$ cat config.mk
export PLATFORM = asap7
export DESIGN_NAME = armleocpu_jtag_dtm
export DESIGN_NICKNAME = d
export VERILOG_FILES = /design/src/rtl/armleocpu_jtag_dtm.sv
export SDC_FILE = /design/constraint.sdc
export NUM_CORES = 1
export LEC_CHECK = 0
export BUFFER_PORTS_ARGS = -buffer_cell BUFx2_ASAP7_75t_R
export CORE_MARGIN = 1
export CORE_UTILIZATION = 25
export CORNER = BC
export CTS_CLUSTER_DIAMETER = 25
export DETAILED_ROUTE_END_ITERATION = 10
export HOLD_SLACK_MARGIN = 3.0
export PLACE_DENSITY_LB_ADDON = 0.2
export SYNTH_ARGS = -nofsm -noshare
export SYNTH_HDL_FRONTEND = slang
export SYNTH_SLANG_ARGS = --single-unit
$ cat constraint.sdc
# times in ps, capacitances in fF
create_clock -name clk -period 190 [get_ports clk]
set_clock_uncertainty 20 [all_clocks]
set_input_delay 19 -clock clk [delete_from_list [all_inputs] [get_ports clk]]
set_output_delay 19 -clock clk [all_outputs]
set_load 0.5 [all_outputs]
$ cat src/rtl/armleocpu_jtag_dtm.sv
// armleocpu_jtag_dtm
// RISC-V Debug Transport Module DR logic behind armleocpu_jtag_tap. Decodes the
// TAP instruction, owns the DTMCS and DMI shift registers, drives the TAP's
// custom-DR serial input, and turns DMI scans into valid/ready requests toward
// the Debug Module, collecting the responses.
//
// Ports:
//   clk, rst_n             system clock, asynchronous active-low reset
//   ir_i                   current TAP instruction
//   trst_ni                TAP logic-reset strobe (active-low, synchronous)
//   capture_i/shift_i/update_i  one-clk DR strobes from the TAP
//   td_i / tdo_o           serial data in / out
//   dmi_req_*              request channel (op 1 = read, 2 = write)
//   dmi_resp_*             response channel (op 0 ok, 2 failed, 3 busy)
//
// Configuration:
//   ARMLEOCPU_JTAG_DTM_HARDRESET_EN  enables DTMCS.dmihardreset (and hardreset
//   on trst_ni): clears sticky and discards the response of an in-flight access.

module armleocpu_jtag_dtm #(
   parameter int unsigned          IR_LENGTH = 5,
   parameter int unsigned          ABITS     = 7,
   parameter logic [IR_LENGTH-1:0] IR_DTMCS  = 5'h10,
   parameter logic [IR_LENGTH-1:0] IR_DMI    = 5'h11,
   parameter logic [2:0]           IDLE_HINT = 3'd1
) (
   input  logic                 clk,
   input  logic                 rst_n,
   input  logic [IR_LENGTH-1:0] ir_i,
   input  logic                 trst_ni,
   input  logic                 capture_i,
   input  logic                 shift_i,
   input  logic                 update_i,
   input  logic                 td_i,
   output logic                 tdo_o,
   output logic                 dmi_req_valid,
   input  logic                 dmi_req_ready,
   output logic [ABITS-1:0]     dmi_req_addr,
   output logic [31:0]          dmi_req_data,
   output logic [1:0]           dmi_req_op,
   input  logic                 dmi_resp_valid,
   output logic                 dmi_resp_ready,
   input  logic [31:0]          dmi_resp_data,
   input  logic [1:0]           dmi_resp_op
);

   localparam int unsigned DMI_W = ABITS + 34;
   localparam logic [5:0]  ABITS_FIELD = 6'(ABITS);

   typedef enum logic [1:0] {StIdle, StReq, StResp} state_e;

   state_e             state_q;
   logic [31:0]        dtmcs_sr;
   logic [DMI_W-1:0]   dmi_sr;
   logic [1:0]         sticky_q, sticky_d;
   logic [31:0]        rdata_q;
   logic [ABITS-1:0]   addr_q;

   logic               sel_dtmcs, sel_dmi;
   logic               dtmcs_upd, dmireset, sticky_clr;
   logic               dmi_cap, dmi_upd, busy, busy_hit, dmi_accept;
   logic               resp_fire, resp_store;
   logic [31:0]        dtmcs_capture;
   logic [1:0]         upd_op;
   logic [31:0]        upd_data;
   logic [ABITS-1:0]   upd_addr;

   assign sel_dtmcs = (ir_i == IR_DTMCS);
   assign sel_dmi   = (ir_i == IR_DMI);

   assign tdo_o = sel_dtmcs ? dtmcs_sr[0] : (sel_dmi ? dmi_sr[0] : 1'b0);

   // {14'b0, dmihardreset, dmireset, 0, idle, dmistat, abits, version}
   assign dtmcs_capture = {14'b0, 1'b0, 1'b0, 1'b0, IDLE_HINT, sticky_q, ABITS_FIELD, 4'd1};

   assign upd_op   = dmi_sr[1:0];
   assign upd_data = dmi_sr[33:2];
   assign upd_addr = dmi_sr[DMI_W-1:34];

   assign busy       = (state_q != StIdle);
   assign dtmcs_upd  = update_i && sel_dtmcs;
   assign dmireset   = dtmcs_upd && dtmcs_sr[16];
   assign dmi_cap    = capture_i && sel_dmi;
   assign dmi_upd    = update_i && sel_dmi;
   // Capturing while busy, or updating while busy with no prior error, flags busy.
   assign busy_hit   = (dmi_cap && busy) || (dmi_upd && (sticky_q == 2'd0) && busy);
   assign dmi_accept = dmi_upd && (sticky_q == 2'd0) && !busy &&
                       ((upd_op == 2'd1) || (upd_op == 2'd2));
   assign resp_fire  = (state_q == StResp) && dmi_resp_valid;

`ifdef ARMLEOCPU_JTAG_DTM_HARDRESET_EN
   logic hardreset, discard_q;
   assign hardreset  = !trst_ni || (dtmcs_upd && dtmcs_sr[17]);
   assign resp_store = resp_fire && !discard_q;
   assign sticky_clr = !trst_ni || dmireset || hardreset;
`else
   assign resp_store = resp_fire;
   assign sticky_clr = !trst_ni || dmireset;
`endif

   // Later assignments take priority: clears beat busy, busy beats a response error.
   always_comb begin
      sticky_d = sticky_q;
      if (resp_store && dmi_resp_op[1]) sticky_d = dmi_resp_op;
      if (busy_hit)                     sticky_d = 2'd3;
      if (sticky_clr)                   sticky_d = 2'd0;
   end

   // Shift registers
   always_ff @(posedge clk or negedge rst_n) begin
      if (!rst_n) begin
         dtmcs_sr <= '0;
         dmi_sr   <= '0;
      end else if (!trst_ni) begin
         dtmcs_sr <= '0;
         dmi_sr   <= '0;
      end else begin
         if (sel_dtmcs) begin
            if (capture_i)    dtmcs_sr <= dtmcs_capture;
            else if (shift_i) dtmcs_sr <= {td_i, dtmcs_sr[31:1]};
         end
         if (sel_dmi) begin
            if (capture_i)    dmi_sr <= {addr_q, rdata_q, busy ? 2'd3 : sticky_q};
            else if (shift_i) dmi_sr <= {td_i, dmi_sr[DMI_W-1:1]};
         end
      end
   end

   // DMI transaction FSM with registered bus outputs
   always_ff @(posedge clk or negedge rst_n) begin
      if (!rst_n) begin
         state_q        <= StIdle;
         dmi_req_valid  <= 1'b0;
         dmi_resp_ready <= 1'b0;
         dmi_req_addr   <= '0;
         dmi_req_data   <= '0;
         dmi_req_op     <= '0;
         addr_q         <= '0;
         rdata_q        <= '0;
         sticky_q       <= '0;
`ifdef ARMLEOCPU_JTAG_DTM_HARDRESET_EN
         discard_q      <= 1'b0;
`endif
      end else begin
         sticky_q <= sticky_d;
         case (state_q)
            StIdle: begin
               if (dmi_accept) begin
                  dmi_req_addr  <= upd_addr;
                  dmi_req_data  <= upd_data;
                  dmi_req_op    <= upd_op;
                  addr_q        <= upd_addr;
                  dmi_req_valid <= 1'b1;
                  state_q       <= StReq;
               end
            end
            StReq: begin
               if (dmi_req_ready) begin
                  dmi_req_valid  <= 1'b0;
                  dmi_resp_ready <= 1'b1;
                  state_q        <= StResp;
               end
            end
            StResp: begin
               if (dmi_resp_valid) begin
                  dmi_resp_ready <= 1'b0;
                  state_q        <= StIdle;
                  if (resp_store) rdata_q <= dmi_resp_data;
               end
            end
            default: begin
               state_q        <= StIdle;
               dmi_req_valid  <= 1'b0;
               dmi_resp_ready <= 1'b0;
            end
         endcase
`ifdef ARMLEOCPU_JTAG_DTM_HARDRESET_EN
         // A response landing in the hardreset cycle already completes the
         // transfer, so only arm discard for a response still to come.
         if (resp_fire) discard_q <= 1'b0;
         if (hardreset && ((state_q == StReq) || ((state_q == StResp) && !dmi_resp_valid)))
            discard_q <= 1'b1;
`endif
      end
   end

endmodule

==> impl_metrics.py, run 1 <==
metrics = {
    "logic_synthesis": {
        "mappedNetlistArea_um2": 105,
        "synth_seq_cells": 152,
        "synth_cells": 692,
        "synth-seq-area-share": 0.550,
        "syn_area_per_cell_um2": 0.152,
        "synth_area_leaders": "DFFASRHQNx1 (55%), AO21x1 (7.5%), OAI21x1 (6.8%)",
        "yosysTopAreaCellShare": 0.550,
        "yosysWarnings": 1,
        "yosys.cell_types.count": 26,
        "synth_area_leader_cell": "DFFASRHQNx1",
    },
    "floorplan": {
        "dieWidth_um": 22.5,
        "num_io_pins": 92,
        "coreArea_um2": 413,
        "initial_core_util": 0.254,
        "die_area_um2": 505,
        "core.rowCount": 75,
        "die_h_um": 22.5,
    },
    "sta": {
        "layout_min_cycle_time_ps": 215,
        "setup_tns_ps": -976,
        "fin_ws_ps": -25.2,
        "hold_violations": 0,
        "worstMarginPinSlew_ps": 111,
        "max_freq_mhz": 4650,
        "setup_violations": 44,
        "period_share": 1.13,
        "relSlewSlack": 0.654,
        "rsz0062_at_grt": "true",
        "slew_viol_final": 0,
    },
    "detailed_routing": {
        "wl_m2_um": 1140,
        "ant_nets": 0,
        "wl_m3_um": 1320,
        "vias": 8407,
        "vias_per_cell": 6.29,
        "avgRoutedWirePerCell_um": 2.00,
        "route.m4.wl_um": 143,
        "wirelength_um": 2670,
        "dr.pass1.iters": 4,
        "drt_iter0_markers": 220,
        "drcViolationCount": 0,
    },
    "grt": {
        "grt_pass1_wl_um": 4140,
        "overflow": 0,
        "grt_max_degree": 44,
        "grt_pass1_vias": 7949,
        "track_usage": 0.0646,
    },
    "power_and_ir_drop": {
        "p_sw_mw": 0.760,
        "pwr-share-comb": 0.161,
        "peakVddDrop_uv": 5120,
        "sw_frac_of_total": 0.323,
        "p_per_area_mw_per_mm2": 16100,
        "seqPwrFrac": 0.358,
        "p_leak_nw": 76.7,
        "pwr-share-clk": 0.480,
        "internal_power_mw": 1.59,
    },
    "cts": {
        "cts_tree": "built",
        "clkSinkCount": 152,
        "htree_levels": 4,
        "clkSlewWorstSetupHoldPaths_ps": 13,
        "cts_max_path_buffers": 2,
        "cts_buffers": 17,
        "root_buffer": "BUFx4",
        "clk_latency_ps": 66,
    },
    "placement": {
        "gp_congestion": 0.531,
        "placed_area_um2": 124,
        "place_ws_ps": -8.46,
        "portBuffers": 91,
        "hpwl_um": 1720,
    },
    "setup_path": {
        "required_ps": 228,
        "end_kind": "flip-flop",
        "critical_path_class": "flip-flop to flip-flop",
        "cp.arrival_ps": 253,
        "cp_max_fo": 10,
        "start_kind": "flip-flop",
    },
    "worst_hold_path": {
        "min_path_type": "input pin to flip-flop",
    },
    "run": {
        "cap_viol_max_count": 0,
    },
    "cells_and_area": {
        "layout_commonest_cell": "BUFx2",
        "area_growth_syn_to_layout_pct": 39.8,
        "diodes": 0,
        "fin_nets": 1222,
        "final_area_um2": 147,
        "final_cell_mix": "BUFx2 (307), DFFASRHQNx1 (152), TIEHIx1 (152), INVx1 (96), AO21x1 (90)",
        "drive_above_1_share": 0.396,
    },
    "run_status": {
        "status": "complete, but fails checks",
        "violations": "negative setup slack",
    },
}
[power by group through the flow]
stage / Sequential, mW / Clock [mW] / Combinational, mW
finish: 0.843 / 1.13 / 0.380
global route: 0.846 / 1.18 / 0.402
CTS: 0.845 / 1.15 / 0.379
detailed placement: 0.862 / 0 / 0.285
global placement: 0.862 / 0 / 0.285
floorplan: 0.854 / 0 / 0.197
[routing by layer]
layer  global-route usage  up-vias  share of wire
M4                 0.0175       74          0.053
M6                      0        0              0
M3                  0.131      312           0.49
M5                 0.0160        0          0.026
M2                  0.151     4838           0.43
M1                      -     3183              -
M7                      0        -              0
[critical path, cell delays in order, from the launching register on]
cell and delay (ps):
DFFASRHQNx1 43, BUFx3 16, XOR2x2 23, AND4x1 25, BUFx6f 21, NAND2x2 18
BUFx6f 20, OA21x2 18
[cells in the mapped netlist]
master,instances
AND2x2,7
AND3x1,10
AND4x1,11
AO21x1,90
AO22x1,1
AO32x1,36
AOI21x1,5
BUFx2,50
BUFx3,4
BUFx6f,7
DFFASRHQNx1,152
INVx1,97
NAND2x1,9
NAND2x2,1
NOR2x1,34
OA211x2,1
OA21x2,46
OA31x2,1
OAI21x1,61
OR2x2,2
OR3x1,37
OR4x1,26
OR5x1,1
OR5x2,1
TIEHIx1,1
XOR2x2,1
[per-stage QoR]
stage / instances / util / hold WS (ps) / total power, mW
after global routing: 1337 / 0.355 / 3.75 / 2.43
after CTS: 1333 / 0.353 / 3.01 / 2.37
after detailed placement: 1079 / 0.300 / 10.3 / 1.15
after global placement: 1079 / 0.300 / 10.3 / 1.15
final: 1337 / 0.355 / 6.01 / 2.35
after floorplan: 843 / - / -17.9 / 1.05
[registers in the layout (all words and copies together) (netlist names)]
| name | cells |
|---|---|
| rdata_q | 32 |
| dmi_sr | 41 |
| sticky_q | 2 |
| state_q | 2 |
| dmi_req_data | 32 |
| dmi_req_op | 2 |
| addr_q | 7 |
| dmi_req_valid | 1 |
| dmi_resp_ready | 1 |
| dtmcs_sr | 32 |
[repair_timing]
item / in CTS / in global routing
cloned: 2 / 3
endpoints found under the hold margin: 270 / 1
endpoints found under the setup margin: 65 / 65
gates resized for setup: 10 / 9
setup buffers: 3 / 0
pin swaps: 7 / 21
hold buffers: 217 / 1
[final cells by class]
type	count	area (um^2)
tie cells	152	6.65
repair buffers	373	30.7
clock inverters	13	1.15
multi-input cells	381	38.1
well taps	150	4.37
clock buffers	19	3.78
fillers	2066	267
flip-flops and latches	152	57.6
inverters	97	4.26
[final timing paths]
path	startpoint	endpoint	slack [ps]	cells past startpoint
max	dmi_sr[0]	dmi_req_data[11]	-25	7
min	dmi_resp_data[21]	rdata_q[21]	6	7
max reg2reg	dmi_sr[0]	dmi_req_data[11]	-25	7
min reg2reg	dtmcs_sr[3]	dtmcs_sr[3]	17	1
max in group asynchronous	rst_n	dmi_req_data[16]	68	7
min in group asynchronous	rst_n	dmi_sr[2]	6	6
[logic make-up (layout without fill, tap and decap cells)]
family,Yosys count,in the layout,synth area share
xor gates and xnor gates,1,1,0.00153
buffers and inverters,158,502,0.0883
other,1,152,0.000417
and+or+nand+nor,139,139,0.122
AOI/OAI and AO/OA,241,241,0.238
DFF,152,152,0.550
(Power assumes the default switching activity.)
==> run 2, diff against run 1 <==
--- a/config.mk
+++ b/config.mk
@@ -9,6 +9,7 @@
 export CORE_MARGIN = 1
 export CORE_UTILIZATION = 25
 export CORNER = BC
+export CTS_BUF_LIST = BUFx8_ASAP7_75t_R
 export CTS_CLUSTER_DIAMETER = 25
 export DETAILED_ROUTE_END_ITERATION = 10
 export HOLD_SLACK_MARGIN = 3.0
==> impl_metrics.py, run 2 (same netlist as run 1, synthesis figures left out) <==
metrics = {
    "power_and_ir_drop": {
        "p_leak_nw": 73.0,
        "p_per_area_mw_per_mm2": 15400,
        "power_mw": 2.18,
        "peakVddDrop_uv": 4690,
    },
    "floorplan": {
        "num_io_pins": 92,
        "coreArea_um2": 413,
        "initial_core_util": 0.254,
        "die_h_um": 22.5,
        "dieWidth_um": 22.5,
        "core.rowCount": 75,
        "die_area_um2": 505,
    },
    "run": {
        "cap_viol_max_count": 0,
    },
    "sta": {
        "slew_viol_final": 0,
        "setup_violations": 49,
        "setup_tns_ps": -541,
        "rsz0062_at_grt": "true",
        "period_share": 1.08,
        "relSlewSlack": 0.711,
        "max_freq_mhz": 4880,
        "layout_min_cycle_time_ps": 205,
        "fin_ws_ps": -15.1,
        "hold_violations": 0,
        "worstMarginPinSlew_ps": 92.5,
    },
    "setup_path": {
        "critPathTopFamily": "flip-flops",
        "cp.depth": 6,
        "cp_cell_sequence": "XOR2x2 > AND4x1 > BUFx6f > BUFx12f > AO21x1 > OA21x2",
        "critPathBufInv": 2,
        "critical_path_class": "flip-flop to flip-flop",
        "rr_worst_depth": 6,
        "required_ps": 204,
        "cp_max_fo": 11,
        "start_kind": "flip-flop",
        "cp.arrival_ps": 219,
        "crit_path_max_incr_delay_ps": 45,
        "end_kind": "flip-flop",
        "critPathSlowestCell": "DFFASRHQNx1",
    },
    "placement": {
        "portBuffers": 91,
        "hpwl_um": 1720,
        "dp.cells": 1079,
        "gp_congestion": 0.531,
        "placed_area_um2": 124,
    },
    "cts": {
        "cts_buffers": 17,
        "clkSlewWorstSetupHoldPaths_ps": 16,
        "root_buffer": "BUFx8",
        "clkSinkCount": 152,
        "htree_levels": 4,
        "cts_tree": "built",
        "cts_max_path_buffers": 2,
        "clk_latency_ps": 52,
    },
    "run_status": {
        "status": "complete, but fails checks",
        "violations": "negative setup slack",
    },
    "detailed_routing": {
        "ant_nets": 0,
        "vias_per_cell": 6.33,
        "dr.pass1.iters": 4,
        "drt_iter0_markers": 229,
        "wirelength_um": 2650,
        "avgRoutedWirePerCell_um": 2.07,
        "vias": 8102,
        "drcViolationCount": 0,
    },
    "cells_and_area": {
        "fin_nets": 1164,
        "layout_commonest_cell": "BUFx2",
        "diodes": 0,
        "final_area_um2": 142,
        "drive_above_1_share": 0.365,
        "regArea_um2": 57.6,
        "final_util": 0.343,
        "multi_input_area_um2": 38.0,
        "final_cell_mix": "BUFx2 (250), DFFASRHQNx1 (152), TIEHIx1 (152), INVx1 (96), AO21x1 (90)",
        "fillers": 2059,
        "instances_no_fill": 1279,
        "largest_register": "dmi_sr",
        "area_growth_syn_to_layout_pct": 35.2,
        "largest_reg_flops": 41,
    },
    "grt": {
        "overflow": 0,
        "grt_pass1_vias": 7728,
        "track_usage": 0.0643,
        "grt_pass1_wl_um": 4090,
        "grt_max_degree": 44,
    },
    "worst_hold_path": {
        "holdPathStages": 6,
        "min_path_type": "input pin to flip-flop",
    },
}
==> run 2: changes by cell type in the layout (fill, tap and decap cells not counted) <==
cell    before  now
AND3x2       0    1
BUFx3       31   30
BUFx10      16    0
BUFx4        1    0
BUFx12       1    0
BUFx8        1   18
BUFx2      307  250
AND3x4       1    0
INVx2        1    2
==> run 2: worst paths after layout <==
check,endpoint,slack [ps],from
min,rdata_q[29],6,dmi_resp_data[29]
min reg2reg,dtmcs_sr[3],17,dtmcs_sr[3]
max in group asynchronous,dtmcs_sr[6],71,rst_n
max reg2reg,dmi_req_data[15],-15,dmi_sr[1]
max,dmi_req_data[15],-15,dmi_sr[1]
min in group asynchronous,rdata_q[0],8,rst_n
==> run 2: through the flow <==
stage | hold slack [ps] | setup WS (ps)
6_report | 6.14 | -15.1
3_5_place_dp | 10.3 | -8.46
4_1_cts | 3.67 | -16.0
3_3_place_gp | 10.3 | -7.17
5_1_grt | 3.66 | -20.2
2_1_floorplan | -17.9 | -4.04
==> run 2: final cells by class <==
type                       count  share of cell area
multi-input combinational    381               0.268
clock inverter                14             0.00854
tie                          152              0.0469
clock buffer                  18              0.0222
sequential                   152               0.407
inverter                      97              0.0300
timing repair buffer         315               0.186
tap                          150              0.0309
==> run 2: worst reg2reg max path, delay by kind of cell, from the launching register on <==
family | cells | stage delay, ps
buffers and inverters | 2 | 40
XOR/XNOR | 1 | 28
flip-flops | 1 | 45
AO/OA/AOI/OAI | 2 | 31
AND/OR/NAND/NOR | 1 | 25
==> run 2: repair_timing <==
action	CTS	global route
setup buffers	2	0
endpoints found under the setup margin	71	65
pin swaps	26	6
gates cloned	4	1
resized for setup	15	3
hold buffers	161	0
endpoints found under the hold margin	248	0
==> run 2: report_power, final <==
group,switching [mW],internal [mW],total (mW)
Clock,0.508,0.472,0.981
Combinational,0.180,0.176,0.356
Sequential,0.0430,0.799,0.843
Total,0.732,1.45,2.18
==> run 2: metal layers <==
metal	GRT usage	wire [um]	vias to the layer above
M1	-	-	3067
M2	0.152	1140	4653
M3	0.128	1280	308
M4	0.0183	157	74
M5	0.0171	77	0
M6	0	0	0
M7	0	0	-
==> run 3, diff against run 2 <==
--- a/config.mk
+++ b/config.mk
@@ -14,6 +14,7 @@
 export DETAILED_ROUTE_END_ITERATION = 10
 export HOLD_SLACK_MARGIN = 3.0
 export PLACE_DENSITY_LB_ADDON = 0.2
+export SETUP_SLACK_MARGIN = 15.0
 export SYNTH_ARGS = -nofsm -noshare
 export SYNTH_HDL_FRONTEND = slang
 export SYNTH_SLANG_ARGS = --single-unit
==> impl_metrics.py, run 3 (same netlist as run 1, synthesis figures left out) <==
metrics = {
    "detailed_routing": {
        "vias_per_cell": 6.32,
        "wirelength_um": 2680,
        "drt_iter0_markers": 194,
        "vias": 8143,
        "wl_m3_um": 1340,
        "wl_m2_um": 1110,
        "dr.pass1.iters": 4,
        "ant_nets": 0,
        "avgRoutedWirePerCell_um": 2.08,
        "route.m4.wl_um": 166,
        "drcViolationCount": 0,
    },
    "cells_and_area": {
        "final_area_um2": 145,
        "area_growth_syn_to_layout_pct": 38.3,
        "layout_commonest_cell": "BUFx2",
        "fin_nets": 1174,
        "diodes": 0,
        "drive_above_1_share": 0.393,
        "largest_reg_flops": 41,
        "final_util": 0.351,
        "instances_no_fill": 1289,
        "final_cell_mix": "BUFx2 (251), DFFASRHQNx1 (152), TIEHIx1 (152), INVx1 (95), AO21x1 (90)",
        "largest_register": "dmi_sr",
    },
    "grt": {
        "grt_pass1_wl_um": 4160,
        "grt_max_degree": 53,
        "track_usage": 0.0648,
        "overflow": 0,
        "grt_pass1_vias": 7656,
    },
    "worst_hold_path": {
        "holdCritStartpoint": "dmi_resp_data[25]",
        "min_path_type": "input pin to flip-flop",
        "hold_end": "rdata_q[25]",
        "holdPathStages": 6,
    },
    "sta": {
        "setup_tns_ps": -519,
        "max_freq_mhz": 4850,
        "period_share": 1.09,
        "slew_viol_final": 0,
        "layout_min_cycle_time_ps": 206,
        "relSlewSlack": 0.668,
        "fin_ws_ps": -16.2,
        "hold_violations": 0,
        "worstMarginPinSlew_ps": 106,
        "setup_violations": 43,
        "rsz0062_at_grt": "true",
        "fin_hold_ws_ps": 4.83,
    },
    "power_and_ir_drop": {
        "seqPwrFrac": 0.386,
        "pwr-share-comb": 0.166,
        "p_sw_mw": 0.730,
        "sw_frac_of_total": 0.331,
        "p_per_area_mw_per_mm2": 15200,
        "internal_power_mw": 1.48,
        "peakVddDrop_uv": 4940,
        "power_mw": 2.21,
        "p_leak_nw": 76.9,
        "pwr-share-clk": 0.448,
    },
    "cts": {
        "clk_latency_ps": 52,
        "clkSinkCount": 152,
        "cts_max_path_buffers": 2,
        "cts_tree": "built",
        "htree_levels": 4,
        "root_buffer": "BUFx8",
        "cts_buffers": 17,
        "clkSlewWorstSetupHoldPaths_ps": 17,
    },
    "floorplan": {
        "initial_core_util": 0.254,
        "coreArea_um2": 413,
        "die_h_um": 22.5,
        "dieWidth_um": 22.5,
        "num_io_pins": 92,
        "die_area_um2": 505,
        "core.rowCount": 75,
    },
    "setup_path": {
        "reg2reg_slack_ps": -16,
        "critical_path_class": "flip-flop to flip-flop",
        "cp.arrival_ps": 220,
        "timing.rr.start": "dmi_sr[1]",
        "required_ps": 204,
        "cp_max_fo": 8,
        "end_kind": "flip-flop",
        "start_kind": "flip-flop",
        "r2r_end": "dmi_req_data[3]",
        "rr_worst_depth": 5,
    },
    "placement": {
        "place_ws_ps": -12.6,
        "hpwl_um": 1710,
        "dp.cells": 1079,
        "placed_area_um2": 124,
        "portBuffers": 91,
        "gp_congestion": 0.525,
    },
    "run_status": {
        "violations": "negative setup slack",
        "status": "complete, but fails checks",
    },
    "run": {
        "cap_viol_max_count": 0,
    },
}
## run 3: cell types whose count changed in the layout (fill, tap and decap cells not counted), sizes merged
cell | before | now
BUF | 333 | 342
AND3 | 10 | 12
INV | 111 | 110
## run 3: power groups by stage
stage	Combinational (mW)	Sequential (mW)	Clock, mW
after floorplan	0.197	0.854	0
after global placement	0.282	0.862	0
after detailed placement	0.283	0.861	0
after CTS	0.358	0.846	1.01
after global routing	0.387	0.855	1.05
final	0.366	0.852	0.990
## run 3: worst max path at each step
stage                   start              end  slack, ps  depth (start not counted)
floorplan           dmi_sr[0]        addr_q[2]         -2                          6
global placement    dmi_sr[0]    dmi_req_op[1]        -12                          5
detailed placement  dmi_sr[0]    dmi_req_op[1]        -13                          5
CTS                 dmi_sr[0]            tdo_o        -15                          4
global route        dmi_sr[0]            tdo_o        -19                          4
finish              dmi_sr[1]  dmi_req_data[3]        -16                          5
## run 3: what timing repair did
item | CTS | global route
setup buffers | 2 | 3
hold endpoints to repair | 257 | 0
setup endpoints to repair | 78 | 73
resized for setup | 42 | 29
cloned | 8 | 3
pin swaps | 15 | 16
hold buffers | 162 | 0
## run 3: routing by layer
metal | GRT usage | vias to the layer above | part of all wire
M7 | 0 | - | 0
M4 | 0.0179 | 63 | 0.062
M2 | 0.152 | 4662 | 0.41
M5 | 0.0156 | 0 | 0.024
M6 | 0 | 0 | 0
M3 | 0.131 | 327 | 0.50
M1 | - | 3091 | -
## run 3: layout make-up
cell class                 count  area (um^2)
fill                        2052          268
sequential                   152         57.6
multi-input combinational    383         39.9
timing repair buffer         323         27.6
tie                          152         6.65
tap                          150         4.37
inverter                      97         4.30
clock buffer                  19         3.32
clock inverter                13         1.14
## run 3: critical path: stages, from the launching register on
cell and delay (ps):
DFFASRHQNx1 45, XOR2x2 27, AND4x2 43, BUFx6f 22
AO21x1 15, OA21x2 15
